[src/rtl/melody_pkg.sv]
// rtl/melody_pkg.sv - note codes, sequencer states and song ROM for the melody sequencer
package melody_pkg;

  localparam logic [3:0] NOTE_REST = 4'd0;
  localparam logic [3:0] NOTE_C4   = 4'd1;
  localparam logic [3:0] NOTE_D4   = 4'd2;
  localparam logic [3:0] NOTE_E4   = 4'd3;
  localparam logic [3:0] NOTE_F4   = 4'd4;
  localparam logic [3:0] NOTE_G4   = 4'd5;
  localparam logic [3:0] NOTE_A4   = 4'd6;
  localparam logic [3:0] NOTE_B4   = 4'd7;
  localparam logic [3:0] NOTE_C5   = 4'd8;
  localparam logic [3:0] NOTE_END  = 4'hF;

  typedef enum logic [2:0] {
    S_IDLE,
    S_LOAD,
    S_PLAY,
    S_GAP,
    S_DONE
  } state_t;

  // Frequency in Hz for each playable code; rests and unused codes give 0.
  function automatic int unsigned note_hz(input logic [3:0] code);
    int unsigned f;
    case (code)
      NOTE_C4: f = 262;
      NOTE_D4: f = 294;
      NOTE_E4: f = 330;
      NOTE_F4: f = 349;
      NOTE_G4: f = 392;
      NOTE_A4: f = 440;
      NOTE_B4: f = 494;
      NOTE_C5: f = 523;
      default: f = 0;
    endcase
    return f;
  endfunction

  // Half-period terminal count of the tone divider for a note code.
  function automatic int unsigned note_tc(input logic [3:0] code, input int unsigned clk_hz);
    int unsigned f;
    f = note_hz(code);
    if (f == 0) return 0;
    return clk_hz / (2 * f) - 1;
  endfunction

  function automatic logic is_tone(input logic [3:0] code);
    return (code >= NOTE_C4) && (code <= NOTE_C5);
  endfunction

  // Default song: C4..C5 at two beats each, a one-beat rest, then end markers.
  function automatic logic [7:0] song_rom(input logic [7:0] addr);
    logic [7:0] entry;
    if (addr < 8'd8)       entry = {addr[3:0] + 4'd1, 4'd2};
    else if (addr == 8'd8) entry = {NOTE_REST, 4'd1};
    else                   entry = {NOTE_END, 4'd0};
    return entry;
  endfunction

endpackage

[src/rtl/tone_divider.sv]
// rtl/tone_divider.sv - loadable-count square-wave divider driving the buzzer
module tone_divider #(
  parameter int TC_W = 17
) (
  input  logic            clk_50MHz,
  input  logic            reset_button,
  input  logic            clear,
  input  logic            enable,
  input  logic [TC_W-1:0] tc,
  output logic            buzzer
);

  logic [TC_W-1:0] cnt;

  // Count 0..tc and flip the output on each wrap; clear forces a silent, phase-zero start.
  always_ff @(posedge clk_50MHz) begin
    if (reset_button || clear) begin
      cnt    <= '0;
      buzzer <= 1'b0;
    end else if (enable) begin
      if (cnt == tc) begin
        cnt    <= '0;
        buzzer <= ~buzzer;
      end else begin
        cnt <= cnt + 1'b1;
      end
    end
  end

endmodule

[src/rtl/melody_sequencer.sv]
// rtl/melody_sequencer.sv - song ROM sequencer with note/gap timing and start/stop/loop control
module melody_sequencer
  import melody_pkg::*;
#(
  parameter int CLK_HZ      = 50_000_000,
  parameter int BEAT_CYCLES = 12_500_000,
  parameter int GAP_CYCLES  = 1_250_000,
  parameter int SONG_LEN    = 16
) (
  input  logic       clk_50MHz,
  input  logic       reset_button,
  input  logic       start,
  input  logic       stop,
  input  logic       loop_en,
  output logic       buzzer,
  output logic       busy,
  output logic       done,
  output logic [3:0] note_code
);

  // One extra address bit so the address can reach SONG_LEN and be seen as end of ROM.
  localparam int ADDR_W  = $clog2(SONG_LEN + 1);
  localparam int TC_MAX  = int'(note_tc(NOTE_C4, CLK_HZ));
  localparam int TC_W    = (TC_MAX > 0) ? $clog2(TC_MAX + 1) : 1;
  localparam int DUR_MAX = (15 * BEAT_CYCLES > GAP_CYCLES) ? 15 * BEAT_CYCLES : GAP_CYCLES;
  localparam int DUR_W   = $clog2(DUR_MAX + 1);
  localparam logic [DUR_W-1:0] BEAT_LEN = DUR_W'(BEAT_CYCLES);
  localparam logic [DUR_W-1:0] GAP_LOAD = (GAP_CYCLES > 0) ? DUR_W'(GAP_CYCLES - 1) : DUR_W'(0);

  state_t            state, next_state;
  logic [ADDR_W-1:0] addr;
  logic [DUR_W-1:0]  dur_cnt;
  logic [3:0]        cur_code;
  logic [7:0]        rom_entry;
  logic [3:0]        beats_eff;
  logic [DUR_W-1:0]  play_load;
  logic              load_end;
  logic              dur_zero;
  logic              tone_en;
  logic              tone_clear;
  logic [TC_W-1:0]   tc;

  assign rom_entry = song_rom(8'(addr));
  assign load_end  = (rom_entry[7:4] == NOTE_END) || (addr == ADDR_W'(SONG_LEN));
  assign beats_eff = (rom_entry[3:0] == 4'd0) ? 4'd1 : rom_entry[3:0];
  assign play_load = DUR_W'(beats_eff) * BEAT_LEN - DUR_W'(1);
  assign dur_zero  = (dur_cnt == '0);
  assign tc        = TC_W'(note_tc(cur_code, CLK_HZ));

  // State register.
  always_ff @(posedge clk_50MHz) begin
    if (reset_button) state <= S_IDLE;
    else              state <= next_state;
  end

  // Next-state logic; stop overrides everything once playback is active.
  always_comb begin
    next_state = state;
    case (state)
      S_IDLE: if (start && !stop) next_state = S_LOAD;
      S_LOAD: begin
        if (load_end) next_state = loop_en ? S_LOAD : S_DONE;
        else          next_state = S_PLAY;
      end
      S_PLAY: if (dur_zero) next_state = (GAP_CYCLES == 0) ? S_LOAD : S_GAP;
      S_GAP:  if (dur_zero) next_state = S_LOAD;
      S_DONE: next_state = S_IDLE;
      default: next_state = S_IDLE;
    endcase
    if (stop && (state != S_IDLE)) next_state = S_IDLE;
  end

  // Outputs; the divider is cleared whenever the next cycle is not PLAY so it leaves silent.
  always_comb begin
    busy       = (state != S_IDLE);
    done       = (state == S_DONE);
    note_code  = (state == S_PLAY) ? cur_code : 4'd0;
    tone_en    = (state == S_PLAY) && is_tone(cur_code);
    tone_clear = (next_state != S_PLAY);
  end

  // Song address, latched note code and the shared play/gap down-counter.
  always_ff @(posedge clk_50MHz) begin
    if (reset_button) begin
      addr     <= '0;
      dur_cnt  <= '0;
      cur_code <= 4'd0;
    end else begin
      case (state)
        S_IDLE: begin
          addr    <= '0;
          dur_cnt <= '0;
        end
        S_LOAD: begin
          cur_code <= rom_entry[7:4];
          dur_cnt  <= play_load;
          if (load_end) addr <= '0;
        end
        S_PLAY: begin
          if (dur_zero) begin
            dur_cnt <= GAP_LOAD;
            if (GAP_CYCLES == 0) addr <= addr + 1'b1;
          end else begin
            dur_cnt <= dur_cnt - 1'b1;
          end
        end
        S_GAP: begin
          if (dur_zero) addr <= addr + 1'b1;
          else          dur_cnt <= dur_cnt - 1'b1;
        end
        S_DONE: addr <= '0;
        default: addr <= '0;
      endcase
      if (stop && (state != S_IDLE)) begin
        addr    <= '0;
        dur_cnt <= '0;
      end
    end
  end

  tone_divider #(
    .TC_W(TC_W)
  ) u_tone_divider (
    .clk_50MHz    (clk_50MHz),
    .reset_button (reset_button),
    .clear        (tone_clear),
    .enable       (tone_en),
    .tc           (tc),
    .buzzer       (buzzer)
  );

endmodule

[config.mk]
export PLATFORM = ihp-sg13g2
export DESIGN_NAME = melody_sequencer
export DESIGN_NICKNAME = d
export VERILOG_FILES = /design/src/rtl/melody_pkg.sv /design/src/rtl/tone_divider.sv /design/src/rtl/melody_sequencer.sv
export SDC_FILE = /design/constraint.sdc
export NUM_CORES = 1
export LEC_CHECK = 0
export ABC_AREA = 1
export BUFFER_PORTS_ARGS = -buffer_cell sg13g2_buf_4
export CAP_MARGIN = 15
export CORE_ASPECT_RATIO = 2
export CORE_UTILIZATION = 42
export DETAILED_ROUTE_END_ITERATION = 8
export HOLD_SLACK_MARGIN = 0.06
export PLACE_DENSITY = 0.66
export SETUP_SLACK_MARGIN = 0.02
export SLEW_MARGIN = 20
export SYNTH_ARGS = -nofsm -noshare
export SYNTH_HDL_FRONTEND = slang
export SYNTH_SLANG_ARGS = --single-unit
export TNS_END_PERCENT = 20
[constraint.sdc]
create_clock -name clk_50MHz -period 18.25 [get_ports clk_50MHz]
set_clock_uncertainty 0.1 [all_clocks]
set_input_delay 0.9125 -clock clk_50MHz [delete_from_list [all_inputs] [get_ports clk_50MHz]]
set_output_delay 0.9125 -clock clk_50MHz [all_outputs]
set_load 0.01 [all_outputs]
Word-level counts from Yosys, hierarchy flattened
Memories as Yosys holds them, arrays and structs flattened. A register that Yosys moved wholly into a read port is not among the register bits.
Index checks and enable logic that the tools add are counted.
Widths: inputs -> output; s select.

cells by class
  $add $sub $neg = 6
  multiply operators = 1
  div/mod/pow operators = 1
  magnitude comparators = 3
  equal/unequal tests = 12
  shift operators = 0
  muxes and demuxes = 22
  bitwise logic cells = 2
  reductions and logical operators = 17

operator list
  operator                number
  $pmux 28 s4             1
  $mux 28                 2
  $sub 28x1->28 const B   2
  $mux 17                 2
  $div 26x32->32 const A  1
  $logic_not 32->1        1
  $logic_not 28->1        1
  $mul 4x19->23 const B   1
  $mux 3                  6
  $add 17x1->17 const B   1
  $eq 17x17->1            1
  $sub 17x1->17 const B   1
  $mux 4                  4
  $mux 8                  2
  $pmux 5 s3              1
  $pmux 3 s4              1
  $mux 5                  2
  $eq 3x2->1 const B      2
  $ne 2x2->1 const B      3
  $add 5x1->5 const B     1
  $eq 5x4->1 const B      1
  $eq 5x5->1 const B      1
  $lt 5x4->1 const B      1
  $add 4x1->4 const B     1
  other kinds (18)        24

storage, ports and cells
  flip-flop bits (word level) = 58
  bits in latches = 0
  RAM bits = 0
  bits in read-only memories = 160
  input bits = 5
  output and inout port bits = 7
  logic and storage cells = 71
  memories kept = 1

memories
  memory           words  bits a word  read ports  clocked after Yosys merged registers in  write ports  line              text
  (no name shown)  16     10           1           1                                        0            melody_pkg.sv:26  case (code)

Depth between registers and ports, before layout
Gate-level depths: netlist of the first run.

  depth after elaboration = 10
  mapped depth = 288
  mapped depth without buffers = 268

Modules after synthesis
A second synthesis of the first run with hierarchy kept.

unflattened totals
  cell total of the unflattened synthesis = 2338
  area, all modules = 25374.0 um^2

modules (own cells, without submodules)
  module            instances  cells an instance  area an instance (um^2)  seq. area each (um^2)
  melody_sequencer  1          2187               23320.2                  2449.4
  tone_divider      1          151                2053.8                   881.8

Least setup slack after synthesis of the first run
OpenSTA, ideal clock, no wires.

  path type = reg-to-reg
  start point = reg (tool-made name)
  end point = reg u_tone_divider.cnt[10]
  library setup time = 0.131 ns
  arrival = 18.579 ns
  required time = 18.019 ns
  path slack = -0.560 ns
  cell stages (with the launch flop) = 256
  buffers on the path = 31
  period minus slack after synthesis = 18.810 ns
  cell sequence = dfrbpq_1 buf_16 nor2_2 nand2_2 inv_4 nand2_2 inv_4 nand2_2 nand2_2 nand3_1 nand3_1 a21oi_2 nor2b_2 nor2b_1 nor2b_2 buf_8 nand2_2 nand2_2 (+220 left out) nand2_2 nand2_2 nand2_2 nand4_1 nor3_2 nand3_1 buf_4 nor3_2 nand3_1 nand2_1 nand2_1 nand2_2 nand3_1 nor2_2 nand2_2 inv_4 buf_16 nor3_2

RTL lines
  what                  line                text
  end signal, assigned  tone_divider.sv:25  cnt <= cnt + 1'b1;
  end, declared         tone_divider.sv:13  logic [TC_W-1:0] cnt;

==> results of run 1 <==
## worst max-delay path, delay by kind of cell (launching register included)
| kind | cells | cell delay [ns] |
|---|---|---|
| compound gates | 14 | 1.53 |
| xor+xnor | 5 | 0.61 |
| buf+inv | 89 | 7.17 |
| flops | 1 | 0.18 |
| simple gates | 151 | 10.77 |
## area by class of cell
| type | count | area, µm² | area share (%) |
|---|---|---|---|
| timing repair buffer | 1203 | 9500 | 26.9 |
| sequential | 68 | 3330 | 9.43 |
| tie | 68 | 494 | 1.40 |
| clock buffer | 26 | 1140 | 3.23 |
| multi-input combinational | 1912 | 19200 | 54.3 |
| clock inverter | 4 | 21.8 | 0.0616 |
| inverter | 249 | 1680 | 4.74 |
## routing by layer
metal,up-vias,global-route usage (%)
Metal5,-,0
Metal3,1264,11.0
Metal4,20,2.68
Metal2,8449,32.9
Metal1,9780,-
## metrics by stage
| step | setup slack, ns | std cells | utilization (%) | instance area [µm²] |
|---|---|---|---|---|
| finish | -2.29 | 3530 | 55.7 | 35400 |
| global route | -3.74 | 3530 | 55.7 | 35400 |
| CTS | -1.28 | 3429 | 54.2 | 34400 |
| detailed placement | -1.84 | 3201 | 49.6 | 31500 |
| global placement | -1.19 | 3201 | 49.6 | 31500 |
| floorplan | -0.468 | 2413 | - | 27500 |
## logic make-up after synthesis
kind of cell,after synthesis
flip-flops,68
AO/OA/AOI/OAI,321
other,1
multiplexers,1
buffers and inverters,365
XOR/XNOR,166
AND/OR/NAND/NOR,1424
## worst max-delay path by stage
stage               startpoint                endpoint  slack (ns)
finish                    flop   u_tone_divider.buzzer       -2.29
global route              flop   u_tone_divider.buzzer       -3.74
CTS                       flop  u_tone_divider.cnt[15]       -1.28
detailed placement        flop   u_tone_divider.cnt[3]       -1.84
global placement          flop   u_tone_divider.buzzer       -1.19
floorplan                 flop  u_tone_divider.cnt[10]       -0.47
## timing repair
action / in CTS / in global routing
setup buffers: 198 / 108
endpoints found under the setup margin: 18 / 18
pin swaps: 86 / 127
gates resized for setup: 55 / 67
cloned: 0 / 0
## cell usage in the layout (no fill, tap or decap), types with 29 or more instances in the layout
master       n
nand2b_1    36
nand2_2    405
nand2_1    318
buf_1     1102
inv_2       38
nor2b_1     43
a21oi_1     99
a21oi_2     50
dfrbpq_1    66
xor2_1      43
buf_2       54
tiehi       68
o21ai_1    123
nor2_2     105
inv_1      185
nor2_1     199
buf_8       29
nand3_1    185
xnor2_1    123
==> flow_metrics.env, run 1 <==
export IMPL_violations="setup timing"
export IMPL_synthToLayoutAreaGrowth_pct=31.1
export IMPL_cts_max_level=4
export IMPL_r2r_end="u_tone_divider.buzzer"
export IMPL_via_per_inst=5.53
export IMPL_clock_sinks=68
export IMPL_synth_compound_area_share_pct=12.4
export IMPL_die_x_um=214
export IMPL_hold_slack_ns=0.197
export IMPL_synthMuxAreaShare_pct=0.0740
export IMPL_fanout_violations=0
export IMPL_cp_slowest_cell="o21ai_1"
export IMPL_io_pin_count=12
export IMPL_fillers=3764
export IMPL_r2r_cells=259
export IMPL_synthTopCellsByArea="nand2_2 14%, dfrbpq_1 12%, nand2_1 9.8%"
export IMPL_synth_commonest_cells="366 x nand2_1, 357 x nand2_2, 222 x nor2_1, 185 x nand3_1, 182 x inv_1"
export IMPL_status="finished, violations left"
export IMPL_core_area_mm2=0.0634
export IMPL_synthesis_area_mm2=0.0270
export IMPL_yosys_area_share_simple_pct=48.4
export IMPL_antenna_found_initial=0
export IMPL_worstHoldPathCells=2
export IMPL_relSlewSlack_pct=82.5
export IMPL_maxSlewViolCount=0
export IMPL_cp_end_kind="flop"
export IMPL_drive_gt1_share_pct=23.8
export IMPL_worst_ep_arrival_time_ns=20.55
export IMPL_clkLatencyLatePin_ns=0.23
export IMPL_grt_overflow=0
export IMPL_dp_hpwl_mm=57.1
export IMPL_syn_instance_count=2346
export IMPL_required_ns=18.26
export IMPL_clock_root_buffer="buf_16"
export IMPL_clk_pin_slew_ns=0.02
export IMPL_max_stage_delay_ns=0.19
export IMPL_die_area_mm2=0.0843
export IMPL_crit_path_start_kind="flop"
export IMPL_max_cap_violations=0
export IMPL_synth_ff_type="dfrbpq_1"
export IMPL_wl_metal3_mm=20.4
export IMPL_n_tap_cell=0
export IMPL_r2r_slack_ns=-2.29
export IMPL_highest_layer="Metal5"
export IMPL_dr_wl_metal4_mm=11.8
export IMPL_tightest_slew_ns=0.440
export IMPL_first_global_vias=16772
export IMPL_synth_comb_area_leader="simple AND/OR/NAND/NOR gates"
export IMPL_drt_pass1_iter_count=5
export IMPL_finalCritPeriodShare_pct=113
export IMPL_fin_setup_tns_ns=-40.79
export IMPL_yosysMostFrequentCell="nand2_1"
export IMPL_grt_pass1_wl_mm=110
export IMPL_n_antenna_cell=0
export IMPL_die_y_um=393
export IMPL_hold_buffers=0
export IMPL_synth_xor_area_share_pct=8.93
export IMPL_setup_viol=18
export IMPL_synth_top_area_cell="nand2_2"
export IMPL_yosysWarnings=1
export IMPL_grt_max_degree=9
export IMPL_min_path_type="reg -> reg"
export IMPL_critPathKind="reg -> reg"
export IMPL_yosysUniqueCellTypes=43
export IMPL_rsz0062_at_grt="yes"
export IMPL_path_common_cell="nand2_2"
export IMPL_grtUsageTotal_pct=11.0
export IMPL_synth_seq_cells=68
export IMPL_cts_made_buffers=25
export IMPL_synth_avg_cell_area_um2=11.5
export IMPL_wl_per_cell_um=20.7
export IMPL_hold_path_end="dur_cnt[27]"
export IMPL_hold_viol=0
export IMPL_crit_fanout=8
export IMPL_final_nets=3532
export IMPL_yosys_area_top_type_share_pct=14.4
export IMPL_drc=0
export IMPL_drt_initial_drc_count=1575
export IMPL_clk_path_buf_depth=3
export IMPL_wl_metal2_mm=40.7
export IMPL_tritoncts="built"
export IMPL_hp_start="dur_cnt[27]"
export IMPL_yosysSeqAreaShare_pct=12.3
export IMPL_via_count=19513
export IMPL_fmax_mhz=48.7
export IMPL_initial_core_util_pct=42.5
export IMPL_postRouteAntennaNets=0
export IMPL_io_buffer_count=11
export IMPL_place_congestion=0.529
export IMPL_drt_total_wl_mm=73.0
export IMPL_rows=94
export IMPL_fin_ws_ns=-2.29
export IMPL_fin_crit_ns=20.54
Power of run 1 is left out: the tool's default activity adds up to more than one toggle a clock period on the data nets, which glitch-free logic cannot reach.
==> run 2: changes to the inputs <==
PLACE_DENSITY = 0.64   (was 0.66)
clock period = 23.2 ns   (was 18.25 ns; I/O delays follow)
==> run 2 against run 1 <==
The flow finishes with violations (fanout limit). Die area unchanged. Clock-buffer cell count shrank 9. Critical path depth decreased by 7. Design area fell by 22%. Setup slack improved by 3.9 ns. Global-route usage decreased by 1.5 points. Cell count down 27%. Routed wire length decreased by 16%. First-iteration DRC count decreased by 11%. Maximum frequency fell by 4.7%. Highest routed layer unchanged.
==> flow_metrics.env, run 2 (same netlist as run 1, synthesis figures left out) <==
export IMPL_status="finished, violations left"
export IMPL_violations="fanout limit"
export IMPL_path_common_cell="nand2_2"
export IMPL_fmax_mhz=46.4
export IMPL_clock_sinks=68
export IMPL_grtUsageTotal_pct=9.53
export IMPL_via_per_inst=6.09
export IMPL_crit_path_start_kind="flop"
export IMPL_max_stage_delay_ns=0.22
export IMPL_cts_made_buffers=17
export IMPL_via_count=15756
export IMPL_worst_ep_arrival_time_ns=21.56
export IMPL_grt_max_degree=17
export IMPL_clk_pin_slew_ns=0.02
export IMPL_antenna_found_initial=0
export IMPL_layout_common_cells="363 x nand2_2, 360 x nand2_1, 216 x nor2_1, 195 x buf_1, 194 x inv_1"
export IMPL_dp_hpwl_mm=51.2
export IMPL_synthToLayoutAreaGrowth_pct=2.17
export IMPL_clock_root_buffer="buf_16"
export IMPL_fanout_violations=1
export IMPL_layout_commonest_cell="nand2_2"
export IMPL_grt_pass1_wl_mm=93.1
export IMPL_setup_viol=0
export IMPL_crit_buf_inv=41
export IMPL_place_area_mm2=0.0255
export IMPL_place_inst=2434
export IMPL_drt_pass1_iter_count=5
export IMPL_crit_fanout=8
export IMPL_die_y_um=393
export IMPL_fillers=4193
export IMPL_postRouteAntennaNets=0
export IMPL_drive_gt1_share_pct=27.9
export IMPL_tightest_slew_ns=0.576
export IMPL_hold_buffers=0
export IMPL_n_tap_cell=0
export IMPL_initial_core_util_pct=42.5
export IMPL_drt_initial_drc_count=1401
export IMPL_hold_viol=0
export IMPL_drt_total_wl_mm=61.6
export IMPL_grt_overflow=0
export IMPL_core_area_mm2=0.0634
export IMPL_wl_per_cell_um=23.8
export IMPL_fin_crit_ns=21.56
export IMPL_final_cells=2587
export IMPL_die_x_um=214
export IMPL_cts_max_level=4
export IMPL_die_area_mm2=0.0843
export IMPL_required_ns=23.20
export IMPL_io_pin_count=12
export IMPL_rows=94
export IMPL_tritoncts="built"
export IMPL_cp_slowest_cell="dfrbpq_1"
export IMPL_fin_area_mm2=0.0276
export IMPL_drc=0
export IMPL_relSlewSlack_pct=77.0
export IMPL_finalCritPeriodShare_pct=92.9
export IMPL_final_nets=2582
export IMPL_n_antenna_cell=0
export IMPL_clk_path_buf_depth=2
export IMPL_cp_top_family="simple AND/OR/NAND/NOR gates"
export IMPL_place_congestion=0.543
export IMPL_cp_end_kind="flop"
export IMPL_maxSlewViolCount=0
export IMPL_first_global_vias=13617
export IMPL_io_buffer_count=11
export IMPL_critPathKind="reg -> reg"
export IMPL_max_cap_violations=0
export IMPL_min_path_type="reg -> reg"
export IMPL_clkLatencyLatePin_ns=0.23
## run 2: through the flow
stage,util (%),hold WS [ns],worst slack [ns],TNS [ns]
after floorplan,-,0.166,4.39,0
after global placement,40.2,0.179,0.331,0
after detailed placement,40.2,0.188,-0.161,-2.31
after CTS,41.6,0.196,0.0353,0
after global routing,43.5,0.218,-0.252,-4.02
final,43.5,0.192,1.64,0
## run 2: path summary, 6_finish.rpt
kind                            depth (start not counted)  slack [ns]        start                    end
worst max-delay path                                  252        1.64         flop  u_tone_divider.cnt[7]
worst min register to register                          2        0.19  dur_cnt[27]            dur_cnt[27]
worst min-delay path                                    2        0.19  dur_cnt[27]            dur_cnt[27]
worst max register to register                        252        1.64         flop  u_tone_divider.cnt[7]
## run 2: final cells by class
type | instances | area, µm² | area share, %
clock buffers | 17 | 771 | 2.80
clock inverters | 12 | 65.3 | 0.237
inverters | 249 | 1690 | 6.11
multi-input cells | 1912 | 18900 | 68.6
flip-flops and latches | 68 | 3340 | 12.1
tie cells | 68 | 494 | 1.79
repair buffers | 261 | 2300 | 8.33
## run 2: worst min-delay path: stages, from the launching register on
cell and delay [ns]:
dfrbpq_1 0.18, inv_1 0.04, nor3_1 0.04
## run 2: layer usage
metal | wire length (µm) | global-route usage, %
Metal2 | 34900 | 28.3
Metal3 | 18000 | 10.0
Metal5 | 54 | 0
Metal4 | 8580 | 1.73
## run 2: repair_timing
action / 4_1_cts / 5_1_grt
pin swaps: 3 / 46
endpoints found under the setup margin: 18 / 18
gates resized for setup: 0 / 70
setup buffers: 6 / 118
Power of run 2 is left out for the same reason.
==> run 3: changes to the inputs <==
CTS_CLUSTER_DIAMETER = 150   (was unset)
clock period = 23.1 ns   (was 23.2 ns; I/O delays follow)
==> run 3 against run 2 <==
The flow still finishes with violations (fanout limit). Cell count is 1.7% lower. Sequential cell count did not move. Register-to-register slack worse by 0.15 ns. Design area fell by 1.4%. Global-route usage up 0.069 points. Maximum frequency is 0.21% lower. Die area unchanged. Hold slack worse by 0.0047 ns. Routed wire length rose by 0.20%. Largest cell class unchanged. Highest routed layer unchanged.
==> flow_metrics.env, run 3 (same netlist as run 1, synthesis figures left out) <==
export IMPL_drt_pass1_iter_count=5
export IMPL_grt_pass1_wl_mm=93.2
export IMPL_min_path_type="reg -> reg"
export IMPL_hold_viol=0
export IMPL_drive_gt1_share_pct=28.1
export IMPL_max_stage_delay_ns=0.23
export IMPL_layout_commonest_cell="nand2_2"
export IMPL_critPathKind="reg -> reg"
export IMPL_drt_total_wl_mm=61.7
export IMPL_io_buffer_count=11
export IMPL_die_y_um=393
export IMPL_violations="fanout limit"
export IMPL_via_per_inst=6.18
export IMPL_setup_viol=0
export IMPL_die_x_um=214
export IMPL_dr_wl_metal4_mm=8.65
export IMPL_r2r_end="u_tone_divider.cnt[1]"
export IMPL_status="finished, violations left"
export IMPL_grt_max_degree=17
export IMPL_r2r_cells=253
export IMPL_synthToLayoutAreaGrowth_pct=0.780
export IMPL_worst_ep_arrival_time_ns=21.60
export IMPL_crit_buf_inv=35
export IMPL_cp_top_family="simple AND/OR/NAND/NOR gates"
export IMPL_layout_common_cells="363 x nand2_2, 360 x nand2_1, 217 x nor2_1, 194 x inv_1, 185 x nand3_1"
export IMPL_finalCritPeriodShare_pct=93.5
export IMPL_tightest_slew_ns=0.651
export IMPL_clk_path_buf_depth=2
export IMPL_required_ns=23.10
export IMPL_clkLatencyLatePin_ns=0.22
export IMPL_tritoncts="built"
export IMPL_hp_start="dur_cnt[27]"
export IMPL_path_common_cell="nand2_2"
export IMPL_core_area_mm2=0.0634
export IMPL_rows=94
export IMPL_grt_overflow=0
export IMPL_fin_setup_tns_ns=0
export IMPL_cts_made_buffers=17
export IMPL_drt_initial_drc_count=1402
export IMPL_hold_slack_ns=0.188
export IMPL_place_congestion=0.548
export IMPL_wl_metal2_mm=35.5
export IMPL_worstHoldPathCells=2
export IMPL_crit_path_start_kind="flop"
export IMPL_post_route_util_pct=42.9
export IMPL_rsz0062_at_grt="yes"
export IMPL_die_area_mm2=0.0843
export IMPL_antenna_found_initial=0
export IMPL_cp_end_kind="flop"
export IMPL_hold_buffers=0
export IMPL_wl_per_cell_um=24.3
export IMPL_clock_root_buffer="buf_16"
export IMPL_fmax_mhz=46.3
export IMPL_io_pin_count=12
export IMPL_dp_hpwl_mm=52.1
export IMPL_max_cap_violations=0
export IMPL_via_count=15717
export IMPL_maxSlewViolCount=0
export IMPL_cts_max_level=4
export IMPL_fin_crit_ns=21.61
export IMPL_clk_pin_slew_ns=0.02
export IMPL_postRouteAntennaNets=0
export IMPL_wl_metal3_mm=17.5
export IMPL_crit_fanout=8
export IMPL_first_global_vias=13477
export IMPL_fanout_violations=1
export IMPL_final_nets=2537
export IMPL_n_antenna_cell=0
export IMPL_hold_path_end="dur_cnt[27]"
export IMPL_initial_core_util_pct=42.5
export IMPL_grtUsageTotal_pct=9.60
export IMPL_drc=0
export IMPL_cp_slowest_cell="dfrbpq_1"
export IMPL_r2r_slack_ns=1.49
export IMPL_clock_sinks=68
export IMPL_n_tap_cell=0
export IMPL_relSlewSlack_pct=74.0
==> run 3: changes by cell type in the layout (fill, tap and decap cells not counted), sizes merged <==
cell / previous run / this run
buf: 278 / 233
==> run 3: repair_timing <==
action                                 in CTS  in global routing
setup buffers                               1                 74
endpoints found under the hold margin       0                  0
resized for setup                           1                 57
setup endpoints to repair                  15                 18
pin swaps                                   1                 32
==> run 3: worst max path at each step <==
stage | slack, ns | depth (start not counted) | to
after floorplan | 4.29 | 255 | u_tone_divider.cnt[10]
after global placement | 0.47 | 245 | u_tone_divider.cnt[13]
after detailed placement | -0.18 | 239 | u_tone_divider.cnt[13]
after CTS | 0.05 | 237 | u_tone_divider.cnt[10]
after global routing | -0.42 | 261 | u_tone_divider.cnt[1]
final | 1.49 | 253 | u_tone_divider.cnt[1]
==> run 3: area by class of cell <==
type | instances | area (µm²)
Fill cell | 4237 | 36300
Multi-Input combinational cell | 1912 | 18900
Sequential cell | 68 | 3340
Timing Repair Buffer | 216 | 1960
Inverter | 249 | 1690
Clock buffer | 17 | 771
Tie cell | 68 | 494
Clock inverter | 12 | 65.3
==> run 3: worst min-delay path: cells and delay by family, from the launching register on <==
kind                   cells  cell delay, ns
buffers and inverters      1            0.03
and+or+nand+nor            1            0.03
DFF                        1            0.18
==> run 3: through the flow <==
step	instances	cell area [µm²]	setup slack (ns)
6_report	2542	27200	1.49
2_1_floorplan	2413	27500	4.29
5_1_grt	2542	27200	-0.418
3_3_place_gp	2438	25500	0.469
3_5_place_dp	2438	25500	-0.178
4_1_cts	2468	26400	0.0533
==> run 3: routing by layer <==
layer	global-route usage, %	share of wire (%)	vias up
Metal1	-	-	7779
Metal2	29.5	57	6990
Metal3	9.67	28	937
Metal4	1.27	14	11
Metal5	0	0.12	-
Power of run 3 is left out for the same reason.
